$ cat src/rtl/iir_seq_ctrl_if.sv
// Handshake, coefficient-port and shared-arithmetic bundle for iir_seq_ctrl.
// The slave modport is the controller; the master modport is its environment.
interface iir_seq_ctrl_if #(
    parameter int W  = 32,
    parameter int AW = 4
);
    logic          in_valid;
    logic          in_ready;
    logic [W-1:0]  x_float;
    logic [W-1:0]  y_float;
    logic          out_valid;
    logic          out_ready;
    logic          coef_we;
    logic [AW-1:0] coef_addr;
    logic [W-1:0]  coef_data;
    logic          cfg_err;
    logic [W-1:0]  mul_a;
    logic [W-1:0]  mul_b;
    logic [W-1:0]  mul_p;
    logic [W-1:0]  add_a;
    logic [W-1:0]  add_b;
    logic [W-1:0]  add_s;

    modport master (
        output in_valid, x_float, out_ready, coef_we, coef_addr, coef_data, mul_p, add_s,
        input  in_ready, y_float, out_valid, cfg_err, mul_a, mul_b, add_a, add_b
    );

    modport slave (
        input  in_valid, x_float, out_ready, coef_we, coef_addr, coef_data, mul_p, add_s,
        output in_ready, y_float, out_valid, cfg_err, mul_a, mul_b, add_a, add_b
    );
endinterface

$ cat src/rtl/iir_seq_ctrl.sv
// Serial IIR controller: one tap per cycle through an external float multiplier/adder.
// Optional IIR_NAN_GUARD_EN: zero Inf/NaN results, clear y history on them, sticky nan_flag.
module iir_seq_ctrl #(
    parameter int MAN = 23,
    parameter int EXP = 8,
    parameter int NB  = 8,
    parameter int NA  = 8
) (
    input  logic clk,
    input  logic rst_n,
    input  logic flush,
    output logic busy,
`ifdef IIR_NAN_GUARD_EN
    output logic nan_flag,
`endif
    iir_seq_ctrl_if.slave bus
);
    localparam int W  = MAN + EXP + 1;
    localparam int NT = NB + NA;
    localparam int KW = $clog2(NT);
    localparam int XW = $clog2(NB);
    localparam int YW = $clog2(NA);
    localparam logic [W-1:0] SIGN_BIT = {1'b1, {(W-1){1'b0}}};

    typedef enum logic [1:0] {S_IDLE, S_MAC, S_OUT} state_t;

    state_t         state_reg;
    logic [KW-1:0]  k_reg;
    logic [W-1:0]   acc_reg;
    logic [W-1:0]   y_reg;
    logic           in_ready_reg;
    logic           out_valid_reg;
    logic           busy_reg;
    logic           cfg_err_reg;
    logic [W-1:0]   coef_reg [NT];
    logic [W-1:0]   xh_reg   [NB];
    logic [W-1:0]   yh_reg   [NA];   // yh_reg[j] holds y[n-1-j]
`ifdef IIR_NAN_GUARD_EN
    logic           nan_reg;
    assign nan_flag = nan_reg;
`endif

    logic [XW-1:0]  x_idx;
    logic [YW-1:0]  y_idx;
    logic           last_tap;

    assign x_idx    = XW'(k_reg);
    assign y_idx    = YW'(k_reg - KW'(NB));
    assign last_tap = (k_reg == KW'(NT - 1));

    // Feedback taps use the negated coefficient so the adder always accumulates.
    always_comb begin
        bus.mul_a = '0;
        bus.mul_b = '0;
        bus.add_a = '0;
        bus.add_b = '0;
        if (state_reg == S_MAC) begin
            if (k_reg < KW'(NB)) begin
                bus.mul_a = coef_reg[k_reg];
                bus.mul_b = xh_reg[x_idx];
            end else begin
                bus.mul_a = coef_reg[k_reg] ^ SIGN_BIT;
                bus.mul_b = yh_reg[y_idx];
            end
            bus.add_a = acc_reg;
            bus.add_b = bus.mul_p;
        end
    end

    assign bus.in_ready  = in_ready_reg;
    assign bus.out_valid = out_valid_reg;
    assign bus.y_float   = y_reg;
    assign bus.cfg_err   = cfg_err_reg;
    assign busy          = busy_reg;

    always_ff @(posedge clk or negedge rst_n) begin
        if (!rst_n) begin
            state_reg     <= S_IDLE;
            k_reg         <= '0;
            acc_reg       <= '0;
            y_reg         <= '0;
            in_ready_reg  <= 1'b1;
            out_valid_reg <= 1'b0;
            busy_reg      <= 1'b0;
            cfg_err_reg   <= 1'b0;
            for (int i = 0; i < NT; i++) coef_reg[i] <= '0;
            for (int i = 0; i < NB; i++) xh_reg[i] <= '0;
            for (int i = 0; i < NA; i++) yh_reg[i] <= '0;
`ifdef IIR_NAN_GUARD_EN
            nan_reg       <= 1'b0;
`endif
        end else begin
            cfg_err_reg <= 1'b0;
            if (bus.coef_we) begin
                if (state_reg == S_IDLE && int'(bus.coef_addr) < NT)
                    coef_reg[bus.coef_addr] <= bus.coef_data;
                else
                    cfg_err_reg <= 1'b1;
            end

            if (flush) begin
                state_reg     <= S_IDLE;
                k_reg         <= '0;
                acc_reg       <= '0;
                y_reg         <= '0;
                in_ready_reg  <= 1'b1;
                out_valid_reg <= 1'b0;
                busy_reg      <= 1'b0;
                for (int i = 0; i < NB; i++) xh_reg[i] <= '0;
                for (int i = 0; i < NA; i++) yh_reg[i] <= '0;
`ifdef IIR_NAN_GUARD_EN
                nan_reg       <= 1'b0;
`endif
            end else begin
                case (state_reg)
                    S_IDLE: begin
                        if (bus.in_valid) begin
                            for (int i = NB - 1; i > 0; i--) xh_reg[i] <= xh_reg[i-1];
                            xh_reg[0]    <= bus.x_float;
                            acc_reg      <= '0;
                            k_reg        <= '0;
                            state_reg    <= S_MAC;
                            in_ready_reg <= 1'b0;
                            busy_reg     <= 1'b1;
                        end
                    end
                    S_MAC: begin
                        acc_reg <= bus.add_s;
                        if (last_tap) begin
                            state_reg     <= S_OUT;
                            out_valid_reg <= 1'b1;
`ifdef IIR_NAN_GUARD_EN
                            if (&bus.add_s[W-2:MAN]) begin
                                y_reg   <= '0;
                                nan_reg <= 1'b1;
                            end else begin
                                y_reg   <= bus.add_s;
                            end
`else
                            y_reg         <= bus.add_s;
`endif
                        end else begin
                            k_reg <= k_reg + 1'b1;
                        end
                    end
                    S_OUT: begin
                        if (bus.out_ready) begin
`ifdef IIR_NAN_GUARD_EN
                            if (&acc_reg[W-2:MAN]) begin
                                for (int i = 0; i < NA; i++) yh_reg[i] <= '0;
                            end else begin
                                for (int i = NA - 1; i > 0; i--) yh_reg[i] <= yh_reg[i-1];
                                yh_reg[0] <= acc_reg;
                            end
`else
                            for (int i = NA - 1; i > 0; i--) yh_reg[i] <= yh_reg[i-1];
                            yh_reg[0] <= acc_reg;
`endif
                            state_reg     <= S_IDLE;
                            out_valid_reg <= 1'b0;
                            in_ready_reg  <= 1'b1;
                            busy_reg      <= 1'b0;
                            y_reg         <= '0;
                        end
                    end
                    default: state_reg <= S_IDLE;
                endcase
            end
        end
    end
endmodule

$ cat src/flat_wrapper.sv
// flat-port wrapper written by rule: the top's interface ports become plain ports
module iir_seq_ctrl_flat 
#(
    parameter int MAN = 23,
    parameter int EXP = 8,
    parameter int NB  = 8,
    parameter int NA  = 8
)
  (clk, rst_n, flush, busy, bus_in_valid, bus_x_float, bus_out_ready, bus_coef_we, bus_coef_addr, bus_coef_data, bus_mul_p, bus_add_s, bus_in_ready, bus_y_float, bus_out_valid, bus_cfg_err, bus_mul_a, bus_mul_b, bus_add_a, bus_add_b);
  iir_seq_ctrl_if #(.W((MAN + EXP + 1)), .AW(($clog2((NB + NA))))) bus_i ();
  input  logic clk;
  input  logic rst_n;
  input  logic flush;
  output logic busy;
  input wire logic [$bits(bus_i.in_valid)-1:0] bus_in_valid;
  input wire logic [$bits(bus_i.x_float)-1:0] bus_x_float;
  input wire logic [$bits(bus_i.out_ready)-1:0] bus_out_ready;
  input wire logic [$bits(bus_i.coef_we)-1:0] bus_coef_we;
  input wire logic [$bits(bus_i.coef_addr)-1:0] bus_coef_addr;
  input wire logic [$bits(bus_i.coef_data)-1:0] bus_coef_data;
  input wire logic [$bits(bus_i.mul_p)-1:0] bus_mul_p;
  input wire logic [$bits(bus_i.add_s)-1:0] bus_add_s;
  output wire logic [$bits(bus_i.in_ready)-1:0] bus_in_ready;
  output wire logic [$bits(bus_i.y_float)-1:0] bus_y_float;
  output wire logic [$bits(bus_i.out_valid)-1:0] bus_out_valid;
  output wire logic [$bits(bus_i.cfg_err)-1:0] bus_cfg_err;
  output wire logic [$bits(bus_i.mul_a)-1:0] bus_mul_a;
  output wire logic [$bits(bus_i.mul_b)-1:0] bus_mul_b;
  output wire logic [$bits(bus_i.add_a)-1:0] bus_add_a;
  output wire logic [$bits(bus_i.add_b)-1:0] bus_add_b;
  assign bus_i.in_valid = bus_in_valid;
  assign bus_i.x_float = bus_x_float;
  assign bus_i.out_ready = bus_out_ready;
  assign bus_i.coef_we = bus_coef_we;
  assign bus_i.coef_addr = bus_coef_addr;
  assign bus_i.coef_data = bus_coef_data;
  assign bus_i.mul_p = bus_mul_p;
  assign bus_i.add_s = bus_add_s;
  assign bus_in_ready = bus_i.in_ready;
  assign bus_y_float = bus_i.y_float;
  assign bus_out_valid = bus_i.out_valid;
  assign bus_cfg_err = bus_i.cfg_err;
  assign bus_mul_a = bus_i.mul_a;
  assign bus_mul_b = bus_i.mul_b;
  assign bus_add_a = bus_i.add_a;
  assign bus_add_b = bus_i.add_b;
  iir_seq_ctrl #(.MAN(MAN), .EXP(EXP), .NB(NB), .NA(NA)) u_core (.clk(clk), .rst_n(rst_n), .flush(flush), .busy(busy), .bus(bus_i));
endmodule
$ cat config.mk
export PLATFORM = ihp-sg13g2
export DESIGN_NAME = iir_seq_ctrl_flat
export DESIGN_NICKNAME = d
export VERILOG_FILES = /design/src/rtl/iir_seq_ctrl_if.sv /design/src/rtl/iir_seq_ctrl.sv /design/src/flat_wrapper.sv
export SDC_FILE = /design/constraint.sdc
export NUM_CORES = 2
export LEC_CHECK = 0
export BUFFER_PORTS_ARGS = -buffer_cell sg13g2_buf_2
export CAP_MARGIN = 40
export CORE_ASPECT_RATIO = 1.75
export CORE_MARGIN = 20
export CORE_UTILIZATION = 35
export CTS_BUF_LIST = sg13g2_buf_4 sg13g2_buf_8
export CTS_CLUSTER_DIAMETER = 80
export DETAILED_ROUTE_END_ITERATION = 16
export MAX_ROUTING_LAYER = Metal4
export PLACE_DENSITY = 0.49
export SETUP_SLACK_MARGIN = 0.2
export SYNTH_ARGS = -nofsm -noshare
export SYNTH_HDL_FRONTEND = slang
export SYNTH_SLANG_ARGS = --single-unit
export TNS_END_PERCENT = 100
$ cat constraint.sdc
create_clock -name clk -period 3.4 [get_ports clk]
set_input_delay 0.17 -clock clk [delete_from_list [all_inputs] [get_ports clk]]
set_output_delay 0.17 -clock clk [all_outputs]
set_load 0.1 [all_outputs]
==> impl_results.md <==
- CTS Buffer Depth: 4
- Hold path cells: 3
- Worst R2R End: u_core.xh_reg[227]
- Kind of critical path: register to primary output
- Fin. Hold Viols: 0
- Switching power: 5.80 mW
- Outcome: finished with violations
- DR WL/cell: 35.8 um
- Slew @ Worst Pin: ~0.76 ns
- Crit path max-delay cell type: dfrbpq_1
- Final setup violation count: 0
- Clock sink count: around 1100
- Worst path cell trace: buf_1, buf_2, buf_1, buf_1, buf_1, buf_1, buf_1, o21ai_1, a22oi_1, nand3_1, o21ai_1, buf_2
- IO Count: 302
- Post-Syn Nets: 5555
- Placed Area: 101000 um^2
- Pint: 25.3 mW
- Register area share after synthesis: 0.546
- Total grt overflow: 0
- Worst reg-to-reg path cell count: 10
- Logic pwr share: 0.107
- Part of the power in registers: 0.641
- Switching share of power: 0.186
- Area delta synth->final: 9.24%
- Max reg flops: 512
- Most common cell after layout, fill and taps aside: dfrbpq_1
- Filler cells: 17276
- Final ANT Viol Nets: 0
- Die area: 327000 um^2
- Slew Limit Fails: 0
- First-pass DRT Iterations: 5
- Core region area: 279000 um^2
- Drc violations: 0
- Max VDD drop: 11.4 mV
- CP Launch Type: register
- Ys Warns: 1
- PortBufs: 301
- Global-route wire length before repair: 335000 um
- P_leak: 11200 nW
- CTS tree: done
- Crit path DAT: ~2.7 ns
- Maxcap violations: 0
- Min Hold Slack: 0.111 ns
- Vias in the first global route: 42973
- Synth unique cells: 31
- Yosys reg bits: 1098
- Worst rel slew slack: 0.696
- Max-fanout violation count: 2
- Hold Path Class: input port to register
- Aggregate global-route resource usage: 0.121
- Worst-path clk slew: ~0.03 ns
- R2r setup slk: between 1 and 1.5 ns
- Clock skew: 0.0172 ns
- Crit. End Element: primary output
- Cell count after synthesis: roughly 5400
- Worst path top cell family by delay: buffers and inverters
- Worst Path Buf+Inv: 8
- Synth Cell Area: 98500 um^2
- Via count: 41776
- Setup bufs post-CTS: 0
- Initial antenna violation count: 3
- Fin cells: 6391
- Num CTS Buffers: 188
- Failing checks: max-fanout violations
- Final #Nets: 6512
- Worst Path Max Fanout: 8
- Required time worst endpoint: 3.23 ns
- Vias per inst: about 6.5
- Row count: 184
- Final worst path period need: around 2.9 ns
- Die width: 441 um
- Post-route cell area: 108000 um^2
- Commonest cells after routing, fill and taps aside: 1098 x dfrbpq_1, 846 x buf_1, 839 x nand2_1, 827 x o21ai_1, 765 x nand2b_1
- Setup TNS: 0 ns
- FF-to-FF Start: u_core.state_reg[0]
- Top cell by count, worst path: buf_1
- Max Clk Rate: 349 MHz
- Slowest stage delay, CP: about 0.28 ns
- Starting Density: 0.354
- Syn Area/Cell: approximately 18 um^2
- Number of tapcells: 0
- Largest net degree at the start of global routing: 17
- Die Y: 742 um
- Routability Congestion: 0.714
- DRT iter0 DRCs: around 2200
- DP Wirelength: 175000 um
- Root buf cell: buf_8
- Hold path start: bus_coef_addr[0]
- Worst Hold Path EP: u_core.coef_reg[243]
- H-tree depth: 5
- Ratio of cells with drive above 1 in the final layout: 0.0910
- Clock power frac: 0.252
- Clock latency on the worst-skew pair: 0.50 ns
- Final Routed Wirelength: 229000 um
- Power Density: 289 nW/um^2
- Placed Cells incl. Taps: 6084
- Tcrit/Tclk final: 0.842
- Unrepaired setup endpoints after global routing: true
-- synthesized netlist by cell type --
| cell | instances | area (um^2) |
|---|---|---|
| dfrbpq_1 | 1098 | 53800 |
| nand2_1 | 839 | 6090 |
| o21ai_1 | 827 | 7500 |
| nand2b_1 | 765 | 6940 |
| mux2_1 | 512 | 9290 |
| a22oi_1 | 316 | 3430 |
| a21oi_1 | 265 | 2400 |
| buf_2 | 263 | 2390 |
| buf_4 | 102 | 1480 |
| buf_8 | 83 | 1960 |
| buf_1 | 81 | 588 |
| and2_1 | 70 | 635 |
| inv_1 | 70 | 381 |
| nand3_1 | 64 | 581 |
| nor2_2 | 10 | 109 |
| buf_16 | 9 | 408 |
| nor2_1 | 8 | 58.1 |
| nor2b_1 | 6 | 54.4 |
| nor3_1 | 5 | 45.4 |
| mux4_1 | 4 | 152 |
| nand2b_2 | 3 | 43.5 |
| nand4_1 | 3 | 32.7 |
| nor2b_2 | 3 | 38.1 |
| nor4_1 | 3 | 32.7 |
| nor3_2 | 2 | 32.7 |
| a21o_1 | 1 | 12.7 |
| a221oi_1 | 1 | 14.5 |
| and3_2 | 1 | 12.7 |
| and4_1 | 1 | 14.5 |
| nand2_2 | 1 | 10.9 |
| or2_1 | 1 | 9.07 |
-- final cells by class --
class | instances | area (um^2) | share of cell area
diodes | 3 | 16.3 | 0.000152
clock buffers | 200 | 4720 | 0.0438
clock inverters | 4 | 32.7 | 0.000303
inverters | 70 | 381 | 0.00354
multi-input cells | 3711 | 37600 | 0.349
flip-flops and latches | 1098 | 53800 | 0.500
repair buffers | 1305 | 11200 | 0.104
-- cell families after synthesis --
logic type	synth area share
muxes	0.0958
and+or+nand+nor	0.150
DFF	0.546
buffers and inverters	0.0731
AOI/OAI and AO/OA	0.136
-- layer usage --
metal,up-vias,GRT usage,wire length (um)
Metal5,-,-,0
Metal4,0,0.000466,4710
Metal3,686,0.131,94700
Metal2,19824,0.230,129000
Metal1,21266,-,-
-- how the worst max path moves through the flow --
stage / from / to / depth (start not counted)
detailed placement: u_core.k_reg[2] / bus_mul_b[0] / 11
finish: u_core.k_reg[0] / bus_mul_b[4] / 12
CTS: u_core.k_reg[2] / bus_mul_b[0] / 11
floorplan: u_core.k_reg[2] / bus_mul_a[0] / 8
global route: u_core.k_reg[0] / bus_mul_a[2] / 12
global placement: u_core.k_reg[2] / bus_mul_b[0] / 11
-- stage by stage --
step           setup WS [ns]  total power [mW]  utilization
6_report               0.538              31.1        0.386
2_1_floorplan           1.72              22.3            -
3_5_place_dp           0.960              23.3        0.363
5_1_grt                0.184              32.1        0.386
4_1_cts                0.355              31.2        0.386
3_3_place_gp           0.985              23.3        0.363
-- power by group through the flow --
stage               registers, mW  logic [mW]  clock network, mW
floorplan                    19.9        2.41                  0
global placement             20.1        3.23                  0
detailed placement           20.1        3.24                  0
CTS                          19.9        3.33               7.93
global route                 20.0        3.61               8.43
finish                       19.9        3.32               7.84
-- repair_timing --
action,CTS,global route
endpoints found under the hold margin,332,0
gates resized for setup,0,12
hold buffers,100,0
endpoints found under the setup margin,0,7
-- worst min-delay path: stages --
cell	delay, ns
buf_2	0.09
nor3_2	0.15
mux2_1	0.16
Note: power is estimated with default switching activity, not from simulation.
